$ cat config.mk
export PLATFORM = ihp-sg13g2
export DESIGN_NAME = clk_div_bank
export DESIGN_NICKNAME = d
export VERILOG_FILES = /design/src/rtl/clk_div_pkg.sv /design/src/rtl/clk_div_ch.sv /design/src/rtl/clk_div_bank.sv
export SDC_FILE = /design/constraint.sdc
export NUM_CORES = 1
export LEC_CHECK = 0
export ABC_AREA = 1
export ABC_CLOCK_PERIOD_IN_PS = 3000
export CORE_MARGIN = 20
export CORE_UTILIZATION = 24
export CTS_CLUSTER_SIZE = 8
export DETAILED_ROUTE_END_ITERATION = 10
export DONT_BUFFER_PORTS = 1
export PLACE_DENSITY_LB_ADDON = 0.15
export SLEW_MARGIN = 0
export SYNTH_ARGS = -nofsm -noshare
export SYNTH_HDL_FRONTEND = slang
export SYNTH_SLANG_ARGS = --single-unit
$ cat constraint.sdc
create_clock -name clk -period 3 [get_ports clk]
set_input_delay 0.15 -clock clk [delete_from_list [all_inputs] [get_ports clk]]
set_output_delay 0.15 -clock clk [all_outputs]
set_load 0.01 [all_outputs]
$ cat src/rtl/clk_div_pkg.sv
// clk_div_pkg
// Shared constants and a helper function for the clock-divider bank.
//   CH_IDX_W        : width of the configuration channel index
//   MAX_CH          : largest channel count the index can address
//   CNT_W_DEFAULT   : default divisor/counter width
//   DEF_DIV_DEFAULT : default divisor loaded into every channel at reset
package clk_div_pkg;

    localparam int CH_IDX_W        = 4;
    localparam int MAX_CH          = 16;
    localparam int CNT_W_DEFAULT   = 8;
    localparam int DEF_DIV_DEFAULT = 1;

    // True when a configuration index addresses a channel that exists.
    function automatic logic ch_in_range(input logic [CH_IDX_W-1:0] idx,
                                         input int num_ch);
        return (int'(idx) < num_ch);
    endfunction

endpackage

$ cat src/rtl/clk_div_ch.sv
// clk_div_ch
// One divided-clock channel: counter, output toggle flop, tick pulse and
// active divisor. Output period is 2*(div+1) input clocks.
// Build option: CLK_DIV_GLITCHFREE_EN
//   defined   : writes go to a shadow register and are adopted at the next
//               falling edge of clk_out (or at once when the channel is off)
//   undefined : writes load the active divisor on the accepting edge
// Ports:
//   clk, rst  : clock, asynchronous active-high reset
//   en        : run enable for this channel
//   wr_en     : accepted divisor write targeting this channel
//   wr_div    : divisor value for the write
//   clk_out   : registered divided clock
//   tick      : one-cycle pulse in the cycle clk_out rises
//   pending   : (CLK_DIV_GLITCHFREE_EN only) shadow divisor awaiting adoption
module clk_div_ch
    import clk_div_pkg::*;
#(
    parameter int CNT_W   = CNT_W_DEFAULT,
    parameter int DEF_DIV = DEF_DIV_DEFAULT
) (
    input  logic             clk,
    input  logic             rst,
    input  logic             en,
    input  logic             wr_en,
    input  logic [CNT_W-1:0] wr_div,
    output logic             clk_out,
`ifdef CLK_DIV_GLITCHFREE_EN
    output logic             pending,
`endif
    output logic             tick
);

    logic [CNT_W-1:0] cnt_q, cnt_d;
    logic [CNT_W-1:0] div_q, div_d;
    logic             clk_out_q, clk_out_d;
    logic             tick_q, tick_d;
    logic             wrap;

    // >= rather than == so a divisor written below the running count
    // forces an immediate toggle-and-clear instead of a counter wrap.
    assign wrap = (cnt_q >= div_q);

`ifdef CLK_DIV_GLITCHFREE_EN
    logic [CNT_W-1:0] shadow_q, shadow_d;
    logic             pend_q, pend_d;
    logic             fall;

    // Falling edge of clk_out is the period boundary where a new divisor
    // can be adopted without shortening a half-period.
    assign fall    = en & wrap & clk_out_q;
    assign pending = pend_q;
`endif

    always_comb begin
        cnt_d     = cnt_q;
        clk_out_d = clk_out_q;
        tick_d    = 1'b0;
        div_d     = div_q;
        if (!en) begin
            cnt_d     = '0;
            clk_out_d = 1'b0;
        end else if (wrap) begin
            cnt_d     = '0;
            clk_out_d = ~clk_out_q;
            tick_d    = ~clk_out_q;
        end else begin
            cnt_d = cnt_q + CNT_W'(1);
        end
`ifdef CLK_DIV_GLITCHFREE_EN
        shadow_d = shadow_q;
        pend_d   = pend_q;
        if (wr_en) begin
            // An idle channel has no period to protect, so take it at once.
            if (!en) begin
                div_d = wr_div;
            end else begin
                shadow_d = wr_div;
                pend_d   = 1'b1;
            end
        end else if (pend_q && (!en || fall)) begin
            div_d  = shadow_q;
            pend_d = 1'b0;
        end
`else
        if (wr_en) begin
            div_d = wr_div;
        end
`endif
    end

    always_ff @(posedge clk or posedge rst) begin
        if (rst) begin
            cnt_q     <= '0;
            div_q     <= CNT_W'(DEF_DIV);
            clk_out_q <= 1'b0;
            tick_q    <= 1'b0;
        end else begin
            cnt_q     <= cnt_d;
            div_q     <= div_d;
            clk_out_q <= clk_out_d;
            tick_q    <= tick_d;
        end
    end

`ifdef CLK_DIV_GLITCHFREE_EN
    always_ff @(posedge clk or posedge rst) begin
        if (rst) begin
            shadow_q <= CNT_W'(DEF_DIV);
            pend_q   <= 1'b0;
        end else begin
            shadow_q <= shadow_d;
            pend_q   <= pend_d;
        end
    end
`endif

    assign clk_out = clk_out_q;
    assign tick    = tick_q;

endmodule

$ cat src/rtl/clk_div_bank.sv
// clk_div_bank
// Bank of NUM_CH independent clock dividers with a valid/ready divisor
// write port. Writes to a nonexistent channel are accepted, change nothing,
// and raise cfg_err for one cycle.
// Build option: CLK_DIV_GLITCHFREE_EN
//   defined   : divisor updates are deferred to a period boundary and
//               cfg_ready drops while any channel holds a pending update
//   undefined : divisor updates apply immediately, cfg_ready is always 1
// Ports:
//   clk, rst  : clock, asynchronous active-high reset
//   en        : per-channel run enable
//   cfg_valid, cfg_ch, cfg_div, cfg_ready : divisor write handshake
//   cfg_err   : one-cycle pulse on an accepted write to a bad channel
//   clk_out   : divided clocks, 50% duty
//   tick      : per-channel pulse on each clk_out rising edge
//   dummy_out : toggles every cycle while any channel is enabled
module clk_div_bank
    import clk_div_pkg::*;
#(
    parameter int NUM_CH  = 4,
    parameter int CNT_W   = CNT_W_DEFAULT,
    parameter int DEF_DIV = DEF_DIV_DEFAULT
) (
    input  logic                clk,
    input  logic                rst,
    input  logic [NUM_CH-1:0]   en,
    input  logic                cfg_valid,
    input  logic [CH_IDX_W-1:0] cfg_ch,
    input  logic [CNT_W-1:0]    cfg_div,
    output logic                cfg_ready,
    output logic                cfg_err,
    output logic [NUM_CH-1:0]   clk_out,
    output logic [NUM_CH-1:0]   tick,
    output logic                dummy_out
);

    logic              cfg_fire;
    logic [NUM_CH-1:0] wr_sel;
    logic              cfg_err_q, cfg_err_d;
    logic              dummy_q, dummy_d;

    assign cfg_fire = cfg_valid & cfg_ready;

    // Decode by comparison so an out-of-range index selects no channel.
    always_comb begin
        wr_sel = '0;
        for (int i = 0; i < NUM_CH; i++) begin
            wr_sel[i] = cfg_fire && (int'(cfg_ch) == i);
        end
    end

    always_comb begin
        cfg_err_d = cfg_fire & ~ch_in_range(cfg_ch, NUM_CH);
        dummy_d   = (|en) ? ~dummy_q : dummy_q;
    end

    always_ff @(posedge clk or posedge rst) begin
        if (rst) begin
            cfg_err_q <= 1'b0;
            dummy_q   <= 1'b1;
        end else begin
            cfg_err_q <= cfg_err_d;
            dummy_q   <= dummy_d;
        end
    end

`ifdef CLK_DIV_GLITCHFREE_EN
    logic [NUM_CH-1:0] pending;
    assign cfg_ready = ~|pending;
`else
    assign cfg_ready = 1'b1;
`endif

    for (genvar g = 0; g < NUM_CH; g++) begin : g_ch
        clk_div_ch #(
            .CNT_W   (CNT_W),
            .DEF_DIV (DEF_DIV)
        ) u_ch (
            .clk     (clk),
            .rst     (rst),
            .en      (en[g]),
            .wr_en   (wr_sel[g]),
            .wr_div  (cfg_div),
            .clk_out (clk_out[g]),
`ifdef CLK_DIV_GLITCHFREE_EN
            .pending (pending[g]),
`endif
            .tick    (tick[g])
        );
    end

    assign cfg_err   = cfg_err_q;
    assign dummy_out = dummy_q;

endmodule

==> flow_summary_export.csv, run 1 <==
group,metric,value,unit
yosys,synth_top_area_share,56.9,%
critical_path,crit_path_max_incr_delay,200,ps
min_path,hp-class,"in2reg",
critical_path,r2r-end,"g_ch[0].u_ch.cnt_q[1]",
die,initial_utilization,24.7,%
routing,first_iter_violations,96,
global_route,grt_pass1_wl,17500,um
yosys,yosys_warnings,1,
sta,fmax,844,MHz
critical_path,r2r_setup_slack,1820,ps
yosys,yosys.area.top_type,"dfrbpq_1",
routing,via_per_inst,5.71,
yosys,ys_top_cells_by_count,"nand2_1 (77), dfrbpq_1 (74), inv_1 (70)",
critical_path,path_buf_inv,2,
critical_path,r2r_start,"g_ch[0].u_ch.div_q[2]",
global_route,grt_max_degree,17,
routing,drc_errors,0,
placed_design,dp_cells,418,
critical_path,path_cells,"inv_1 -> a22oi_1 -> o21ai_1 -> nand2_1 -> nand2_1 -> nand2_1 -> nand3_1 -> nand2_1 -> nand3_1 -> buf_1 -> nor3_1",
sta,tns,0,ps
global_route,grt_pass1_vias,2675,
sta,drv_fanout,1,
die,die_w,203,um
min_path,whs_endpoint,"dummy_out",
flow_run,maxCapViolCount,0,
global_route,overflow,0,
final_layout,nets,463,
sta,setup_violations,0,
yosys,ys_top_cells_by_area,"dfrbpq_1 (57%), nand2_1 (8.8%), inv_1 (6.0%)",
die,coreArea,25800,sq um
sta,finClkSkew,7.52,ps
critical_path,worstSetupEndpointType,"flop",
die,rows,42,
placed_design,port_buffers,0,
routing,wl_per_cell,24.4,um
global_route,antenna_found_initial,0,
cts,post_cts_resized,0,
placed_design,place_congestion,0.467,
critical_path,cp_common_cell,"nand2_1",
final_layout,multiInputGateArea,2250,sq um
cts,insertion_delay,300,ps
critical_path,slowest_stage,"dfrbpq_1",
routing,final_antenna_net_count,0,
yosys,synthFlopType,"dfrbpq_1",
yosys,synth-seq-area-share,56.9,%
global_route,track_usage,3.81,%
critical_path,critPathArrivalTime,1340,ps
min_path,worstHoldStart,"en[0]",
cts,ctsHtreeMaxLevel,4,
routing,metal2_length,6300,um
final_layout,seq_area,3630,sq um
cts,root_buffer,"buf_8",
power_and_ir_drop,power_density,407,nW/um^2
cts,tritoncts,"done",
routing,wirelength,10900,um
routing,vias,2558,
critical_path,critical_path_class,"reg2reg",
critical_path,crit_fanout,8,
final_layout,diodes,0,
sta,tightestPinTransition,259,ps
sta,finalHoldViolations,0,
routing,dr.pass1.iters,4,
yosys,syn_area_per_cell,15.4,sq um
yosys,synthesis.instances,413,
yosys,synth_nets,432,
power_and_ir_drop,peakVddDrop,0.00642,V
power_and_ir_drop,leakagePower,1200,nW
die,dieArea,41200,sq um
critical_path,crit_family,"simple AND/OR/NAND/NOR gates",
routing,dr_wl_metal3,4550,um
cts,cts_buffer_depth,2,
routing,metal4WireLength,73,um
yosys,yosys.cell_types.count,21,
final_layout,drive_gt1_share,9.60,%
final_layout,stdcell_count,448,
die,ioPinCount,30,
cts,cts_buffers,17,
run_status,violations,"max-fanout violations",
final_layout,area_delta_synth_final,14.6,%
yosys,yosysMostFrequentCell,"nand2_1",
critical_path,startpoint_type,"flop",
cts,clock_sinks,74,
die,fp.dieH,203,um
critical_path,critPathRequiredTime,3150,ps
sta,slew_viol_final,0,
sta,relSlewSlack,89.7,%
yosys,syn_area,6370,sq um
min_path,whs_path_depth,3,
routing,routed.top_layer,"Metal4",
cts,clkTransAtPathRegs,30,ps
die,tap_cells,0,
run_status,status,"complete, but fails checks",
yosys,synth-seq-cells,74,
placed_design,dpl.hpwl,8230,um
sta,rsz0062_at_grt,"false",
critical_path,reg2regPathDepth,11,
final_layout,fillers,1717,
sta,fin_crit,1180,ps
sta,fin_crit_sh,39.5,%
-- what timing repair did --
action / in CTS / in global routing
hold endpoints to repair: 17 / 0
hold buffers: 7 / 0
setup buffers: 0 / 0
-- how the worst max path moves through the flow --
stage,startpoint,end,depth (start not counted)
after detailed placement,rst,g_ch[3].u_ch.div_q[0],4
after CTS,g_ch[0].u_ch.div_q[2],g_ch[0].u_ch.cnt_q[1],11
final,g_ch[0].u_ch.div_q[2],g_ch[0].u_ch.cnt_q[1],11
after global placement,rst,g_ch[3].u_ch.cnt_q[2],4
after global routing,g_ch[0].u_ch.div_q[2],g_ch[0].u_ch.cnt_q[2],11
after floorplan,rst,cfg_err,1
-- placed cells by master, fill, tap and decap left out --
cell,n
a22oi_1,17
dfrbpq_1,74
and3_1,1
nand2b_1,14
buf_16,16
o21ai_1,36
tiehi,1
nand3_1,9
nand2_1,77
nor3_2,6
nor2b_1,2
xnor2_1,8
nor2_2,8
nor2_1,46
buf_1,19
xor2_1,2
a21oi_1,2
dlygate4sd3_1,7
buf_8,1
nand4_1,1
inv_1,76
nor3_1,13
nand2_2,12
-- logic make-up (layout without fill, tap and decap cells) --
kind of cell / count (synthesis) / in the layout / share of synthesized area [%]
other cells: 1 / 1 / 0.114
compound gates: 55 / 55 / 8.31
xor+xnor: 10 / 10 / 2.28
simple gates: 189 / 189 / 24.8
flops: 74 / 74 / 56.9
buf+inv: 84 / 119 / 7.61
-- cell type report --
class	count	area share, %
sequential	74	49.7
multi-input combinational	254	30.8
clock buffer	17	10.3
inverter	70	5.22
timing repair buffer	26	3.46
clock inverter	6	0.447
tie	1	0.0994
-- where the power goes --
part / switching (mW) / internal, mW
clock network: 0.335 / 0.803
registers: 0.0722 / 1.52
logic: 0.139 / 0.100
-- registers in the layout (all words and copies together) (netlist names) --
name and flops:
cfg_err 1, dummy_out 1, g_ch.u_ch.clk_out 4, g_ch.u_ch.cnt_q 32
g_ch.u_ch.div_q 32, g_ch.u_ch.tick 4
-- worst reg2reg max path: cells and delay by family, from the launching register on --
kind | cells | stage delay (ps)
compound gates | 2 | 150
buf+inv | 2 | 210
flops | 1 | 200
simple gates | 7 | 500
-- through the flow --
| stage | util, % | area (sq um) | setup WS (ps) | hold WS [ps] | power [mW] |
|---|---|---|---|---|---|
| final | 28.3 | 7300 | 1820 | 28.2 | 2.97 |
| after global routing | 28.3 | 7300 | 1630 | 19.7 | 3.09 |
| after CTS | 28.3 | 7300 | 1810 | 15.7 | 3.00 |
| after detailed placement | 24.8 | 6400 | 1780 | 242 | 1.84 |
| after global placement | 24.8 | 6400 | 1800 | 238 | 1.84 |
| after floorplan | - | 6370 | 1350 | 231 | 1.78 |
-- routing by layer --
metal	vias up	track usage, %
Metal1	1411	-
Metal2	1128	10.0
Metal3	19	5.70
Metal4	0	0
Metal5	-	0
No activity file was read; power rests on OpenSTA's default activity.
==> inputs of run 2 (changes only) <==
--- a/config.mk
+++ b/config.mk
@@ -5,8 +5,8 @@
 export SDC_FILE = /design/constraint.sdc
 export NUM_CORES = 1
 export LEC_CHECK = 0
-export ABC_AREA = 1
-export ABC_CLOCK_PERIOD_IN_PS = 3000
+export ABC_AREA = 0
+export ABC_CLOCK_PERIOD_IN_PS = 1050
 export CORE_MARGIN = 20
 export CORE_UTILIZATION = 24
 export CTS_CLUSTER_SIZE = 8
==> constraint.sdc (replaced) <==
create_clock -name clk -period 1.05 [get_ports clk]
set_input_delay 0.0525 -clock clk [delete_from_list [all_inputs] [get_ports clk]]
set_output_delay 0.0525 -clock clk [all_outputs]
set_load 0.01 [all_outputs]
==> run 2 against run 1 <==
  * The run ends with negative hold slack, max-fanout violations, negative setup slack unresolved
  * Cell count increased by 16%
  * Total power grew to 3.0 times the previous value
  * Sequential share of layout area decreased by 8.2 points
  * Routed wire length up 16%
  * Sequential power grew to 2.9 times the previous value
  * Count of clock-buffer cells in the layout grew 7
  * Utilization rose by 4.1 points
  * Design area is 20% higher
  * Clock power grew to 3.0 times the previous value
  * Critical endpoint unchanged
==> flow_summary_export.csv, run 2 <==
group,metric,value,unit
sta,rsz0062_at_grt,"true",
yosys,synthesis.instances,378,
critical_path,critPathRequiredTime,1220,ps
die,rows,43,
final_layout,seq_area,3640,sq um
routing,final_antenna_net_count,0,
final_layout,area_delta_synth_final,30.2,%
die,dieArea,43100,sq um
routing,vias,2913,
yosys,synthFlopType,"dfrbpq_1",
final_layout,fillers,1778,
placed_design,dpl.hpwl,9280,um
global_route,track_usage,4.22,%
yosys,yosys_warnings,1,
placed_design,placed_area,7440,sq um
sta,relSlewSlack,90.1,%
die,coreArea,27200,sq um
final_layout,reg_top3,"g_ch.u_ch.cnt_q x32, g_ch.u_ch.div_q x32",
sta,slew_viol_final,0,
power_and_ir_drop,p_total,8.97,mW
global_route,overflow,0,
global_route,use_metal4,0,%
critical_path,startpoint_type,"flop",
cts,cts_buffers,17,
power_and_ir_drop,power_density,1020,nW/um^2
final_layout,nets,527,
routing,wirelength,12700,um
sta,finalHoldViolations,7,
sta,drv_fanout,1,
global_route,top_usage_layer,"Metal2",
sta,fin_crit,1300,ps
critical_path,critPathArrivalTime,1480,ps
global_route,use_metal2,10.1,%
sta,finalWorstSetupSlack,-253,ps
sta,finClkSkew,10.3,ps
global_route,grt_max_degree,17,
routing,via_per_inst,5.61,
final_layout,layout_commonest_cell,"buf_1",
sta,fin_crit_sh,124,%
yosys,ys_top_cells_by_area,"dfrbpq_1 (54%), mux2_1 (7.0%), xnor2_1 (4.3%)",
placed_design,post-place-ws,-257,ps
routing,metal2_length,6810,um
cts,cts_buffer_depth,2,
global_route,grt_use_metal3,7.12,%
sta,worst_hold_slack,-143,ps
final_layout,multiInputGateArea,2930,sq um
yosys,synth_top_area_share,53.8,%
routing,metal4WireLength,77,um
cts,root_buffer,"buf_8",
yosys,synth-seq-cells,74,
cts,clock_sinks,74,
power_and_ir_drop,peakVddDrop,0.0148,V
min_path,hp-class,"in2reg",
sta,setup_violations,39,
yosys,syn_area,6740,sq um
yosys,yosysMostFrequentCell,"dfrbpq_1",
power_and_ir_drop,leakagePower,1200,nW
cts,tritoncts,"done",
critical_path,crit_fanout,8,
cts,clkTransAtPathRegs,30,ps
final_layout,design_area,8770,sq um
yosys,yosys.area.top_type,"dfrbpq_1",
final_layout,mostFrequentLayoutCells,"buf_1 (98), dfrbpq_1 (66), inv_1 (31)",
global_route,antenna_found_initial,0,
yosys,syn_area_per_cell,17.8,sq um
critical_path,worstSetupEndpointType,"flop",
yosys,synth_nets,397,
routing,first_iter_violations,72,
routing,dr.pass1.iters,4,
die,initial_utilization,24.8,%
die,die_w,208,um
die,fp.dieH,208,um
cts,ctsHtreeMaxLevel,4,
global_route,grt_pass1_vias,3216,
sta,tightestPinTransition,248,ps
critical_path,critical_path_class,"reg2reg",
cts,insertion_delay,300,ps
final_layout,diodes,0,
placed_design,place_congestion,0.473,
flow_run,maxCapViolCount,0,
die,ioPinCount,30,
global_route,grt_pass1_wl,20300,um
run_status,status,"complete, but fails checks",
run_status,violations,"negative hold slack, max-fanout violations, negative setup slack",
sta,fmax,767,MHz
die,tap_cells,0,
routing,drc_errors,0,
final_layout,drive_gt1_share,14.1,%
yosys,synth-seq-area-share,53.8,%
routing,wl_per_cell,24.5,um
routing,dr_wl_metal3,5820,um
final_layout,fin_util,32.3,%
yosys,yosys.cell_types.count,32,
placed_design,port_buffers,0,
yosys,ys_top_cells_by_count,"dfrbpq_1 (74), nor2_1 (31), inv_1 (27)",
cts,cts_hold_buf,20,
## run 2: cell types whose count changed after synthesis, sizes merged, moves of 14 or more
cell | before | now
mux2 | 0 | 26
and2 | 0 | 14
inv | 70 | 27
nor2 | 54 | 31
nand2 | 89 | 20
o21ai | 36 | 17
nor2b | 2 | 21
## run 2: stage by stage
step	std cells	setup TNS, ps
floorplan	378	-1720
global placement	462	-4770
detailed placement	462	-5440
CTS	516	-4710
global route	519	-8470
finish	519	-4410
## run 2: layout make-up
cell class | instances | area share, %
clock buffer | 24 | 9.12
clock inverter | 6 | 0.372
inverter | 27 | 1.72
multi-input combinational | 260 | 33.4
sequential | 74 | 41.5
tie | 1 | 0.0827
timing repair buffer | 127 | 13.8
## run 2: kinds of logic (layout without fill, tap and decap cells)
logic type	count (synthesis)	in the layout	synth area share, %
AOI/OAI and AO/OA	45	45	7.02
xor gates and xnor gates	28	28	6.03
buffers and inverters	43	184	4.25
DFF	74	74	53.8
muxes	26	26	7.00
other	1	1	0.108
and+or+nand+nor	161	161	21.8
## run 2: critical path, stage by stage (launching register included)
cell and delay (ps):
dfrbpq_1 170, or2_1 110, a221oi_1 180, a221oi_1 150, o21ai_1 140, or3_1 130, or2_2 140, and4_1 170
## run 2: report_power, final
| group | internal [mW] | switching, mW |
|---|---|---|
| combinational | 0.593 | 0.452 |
| clock | 2.37 | 1.00 |
| sequential | 4.36 | 0.196 |
| total | 7.32 | 1.65 |
## run 2: per-layer routing
metal	vias to the layer above	share of wire (%)
Metal1	1613	-
Metal2	1286	54
Metal3	14	46
Metal4	0	0.61
Metal5	-	0
## run 2: path summary, 6_finish.rpt
| check | startpoint | endpoint | slack (ps) | cells past startpoint |
|---|---|---|---|---|
| worst max-delay path | g_ch[0].u_ch.div_q[0] | g_ch[0].u_ch.cnt_q[1] | -250 | 7 |
| worst min-delay path | en[0] | g_ch[0].u_ch.cnt_q[0] | -140 | 1 |
| worst max register to register | g_ch[0].u_ch.div_q[0] | g_ch[0].u_ch.cnt_q[1] | -250 | 7 |
| worst min register to register | dummy_out | dummy_out | 280 | 1 |
| max in group asynchronous | rst | g_ch[0].u_ch.cnt_q[1] | 310 | 4 |
| min in group asynchronous | rst | g_ch[1].u_ch.div_q[4] | 340 | 2 |
## run 2: timing repair
item,in CTS,in global routing
gates resized for setup,21,12
endpoints found under the setup margin,40,40
setup buffers,5,4
pin swaps,28,16
endpoints found under the hold margin,69,8
==> inputs of run 3 (changes only) <==
--- a/config.mk
+++ b/config.mk
@@ -8,11 +8,13 @@
 export ABC_AREA = 0
 export ABC_CLOCK_PERIOD_IN_PS = 1050
 export CORE_MARGIN = 20
-export CORE_UTILIZATION = 24
+export CORE_UTILIZATION = 45
 export CTS_CLUSTER_SIZE = 8
 export DETAILED_ROUTE_END_ITERATION = 10
 export DONT_BUFFER_PORTS = 1
 export PLACE_DENSITY_LB_ADDON = 0.15
+export REMOVE_ABC_BUFFERS = 1
+export SETUP_SLACK_MARGIN = 0.2
 export SLEW_MARGIN = 0
 export SYNTH_ARGS = -nofsm -noshare
 export SYNTH_HDL_FRONTEND = slang
==> run 3 against run 2 <==
  * The run still ends with negative hold slack, max-fanout violations, negative setup slack unresolved
  * Clock skew down 5.6 ps
  * Utilization grew 26 points
  * First-iteration DRC count rose by 83%
  * Fmax increased by 1.2%
  * Flip-flop and latch count is the same
  * Via count down 0.65%
  * Register-to-register slack gained 20 ps
  * Sequential power barely moved
  * Critical endpoint is now g_ch[0].u_ch.cnt_q[2]
  * Largest cell class unchanged
==> flow_summary_export.csv, run 3 (synthesis results as in run 2) <==
group,metric,value,unit
run_status,status,"complete, but fails checks",
run_status,violations,"negative hold slack, max-fanout violations, negative setup slack",
global_route,grt_pass1_wl,18800,um
cts,cts_hold_buf,16,
sta,finalWorstSetupSlack,-238,ps
min_path,hp-class,"in2reg",
sta,setup_violations,38,
critical_path,crit_fanout,8,
global_route,track_usage,6.27,%
global_route,grt_max_degree,17,
critical_path,path_cells,"or2_1 -> a221oi_1 -> a221oi_1 -> o21ai_1 -> or3_1 -> a21o_2 -> and4_1",
sta,fmax,777,MHz
cts,clkTransAtPathRegs,30,ps
power_and_ir_drop,peakVddDrop,0.0182,V
critical_path,slowest_stage,"a221oi_1",
final_layout,fin_util,58.1,%
final_layout,reg_top3,"g_ch.u_ch.cnt_q x32, g_ch.u_ch.div_q x32",
placed_design,placed_area,7380,sq um
sta,finalHoldViolations,11,
sta,slew_viol_final,0,
final_layout,area_delta_synth_final,23.2,%
power_and_ir_drop,p_total,7.51,mW
cts,ctsHtreeMaxLevel,4,
final_layout,drive_gt1_share,14.3,%
placed_design,port_buffers,0,
routing,final_antenna_net_count,0,
die,tap_cells,0,
die,die_w,162,um
cts,tritoncts,"done",
die,dieArea,26400,sq um
placed_design,post-place-ws,-259,ps
global_route,overflow,0,
critical_path,critPathArrivalTime,1500,ps
routing,dr.pass1.iters,4,
critical_path,r2r-end,"g_ch[0].u_ch.cnt_q[2]",
cts,cts_buffer_depth,2,
routing,vias,2894,
routing,wl_per_cell,22.5,um
die,rows,31,
power_and_ir_drop,leakagePower,418,nW
die,coreArea,14300,sq um
critical_path,cp_common_cell,"a221oi_1",
critical_path,r2r_setup_slack,-240,ps
die,initial_utilization,47.2,%
critical_path,worstSetupEndpointType,"flop",
cts,root_buffer,"buf_4",
critical_path,critical_path_class,"reg2reg",
die,fp.dieH,162,um
sta,worst_hold_slack,-181,ps
final_layout,design_area,8300,sq um
global_route,grt_pass1_vias,3122,
placed_design,dpl.hpwl,8500,um
final_layout,nets,525,
critical_path,critPathRequiredTime,1260,ps
sta,tightestPinTransition,240,ps
final_layout,diodes,0,
routing,drc_errors,0,
placed_design,place_congestion,0.500,
routing,via_per_inst,5.67,
critical_path,reg2regPathDepth,7,
die,ioPinCount,30,
routing,wirelength,11500,um
global_route,antenna_found_initial,0,
sta,fin_crit_sh,123,%
sta,fin_crit,1290,ps
sta,relSlewSlack,90.4,%
critical_path,startpoint_type,"flop",
sta,finClkSkew,4.69,ps
critical_path,crit_path_max_incr_delay,180,ps
power_and_ir_drop,power_density,905,nW/um^2
cts,insertion_delay,340,ps
sta,rsz0062_at_grt,"true",
final_layout,layout_commonest_cell,"buf_1",
cts,clock_sinks,74,
final_layout,mostFrequentLayoutCells,"buf_1 (86), dfrbpq_1 (68), inv_1 (33)",
sta,drv_fanout,1,
cts,cts_buffers,17,
critical_path,r2r_start,"g_ch[0].u_ch.div_q[0]",
routing,first_iter_violations,132,
critical_path,critPathLaunch,"g_ch[0].u_ch.div_q[0]",
flow_run,maxCapViolCount,0,
critical_path,critPathCapture,"g_ch[0].u_ch.cnt_q[2]",
[run 3: cell count changes in the layout (fill, tap and decap cells not counted), moves of 2 or more]
cell and delta:
dfrbpq_2 -2, buf_1 -12, buf_16 -16, inv_1 +2, inv_2 -2, dfrbpq_1 +2
buf_4 +3, nor2b_2 -3, buf_2 +6, nor2b_1 +3, dlygate4sd3_1 -4, buf_8 +14
[run 3: layout make-up]
cell class / instances / area [sq um]
fill: 785 / 5980
sequential: 74 / 3640
multi-input combinational: 260 / 2920
timing repair buffer: 125 / 1170
clock buffer: 17 / 392
inverter: 27 / 147
clock inverter: 6 / 32.7
tie: 1 / 7.26
[run 3: timing repair]
item | 4_1_cts | 5_1_grt
setup buffers | 9 | 2
gates resized for setup | 24 | 13
pin swaps | 44 | 12
endpoints found under the setup margin | 40 | 54
endpoints found under the hold margin | 74 | 11
gates cloned | 0 | 0
[run 3: power by group]
| part | internal, mW | switching [mW] |
|---|---|---|
| combinational | 0.593 | 0.460 |
| sequential | 4.35 | 0.189 |
| clock | 1.16 | 0.755 |
| total | 6.11 | 1.40 |
[run 3: how the worst min path moves through the flow]
stage | slack [ps] | start | cells after the start | to
4_1_cts | -200 | en[0] | 1 | g_ch[0].u_ch.cnt_q[3]
2_1_floorplan | 120 | cfg_div[0] | 1 | g_ch[0].u_ch.div_q[0]
6_report | -180 | en[0] | 1 | g_ch[0].u_ch.cnt_q[0]
3_3_place_gp | 130 | cfg_div[0] | 1 | g_ch[0].u_ch.div_q[0]
3_5_place_dp | 130 | cfg_div[0] | 1 | g_ch[0].u_ch.div_q[0]
5_1_grt | -210 | en[0] | 1 | g_ch[0].u_ch.cnt_q[4]
[run 3: through the flow]
stage | std cells | TNS (ps)
floorplan | 362 | -40340
global placement | 460 | -5210
detailed placement | 460 | -6100
CTS | 508 | -4590
global route | 510 | -8970
finish | 510 | -4830
[run 3: routing by layer]
metal | wire, um | vias to the layer above | GRT usage [%]
Metal1 | - | 1597 | -
Metal4 | 87 | 0 | 0
Metal3 | 5100 | 20 | 9.98
Metal2 | 6260 | 1277 | 15.8
Metal5 | 0 | - | 0
[run 3: critical path, delay by kind of cell (launching register included)]
family,cells,cell delay (ps)
AOI/OAI and AO/OA,4,620
DFF,1,170
and+or+nand+nor,3,380
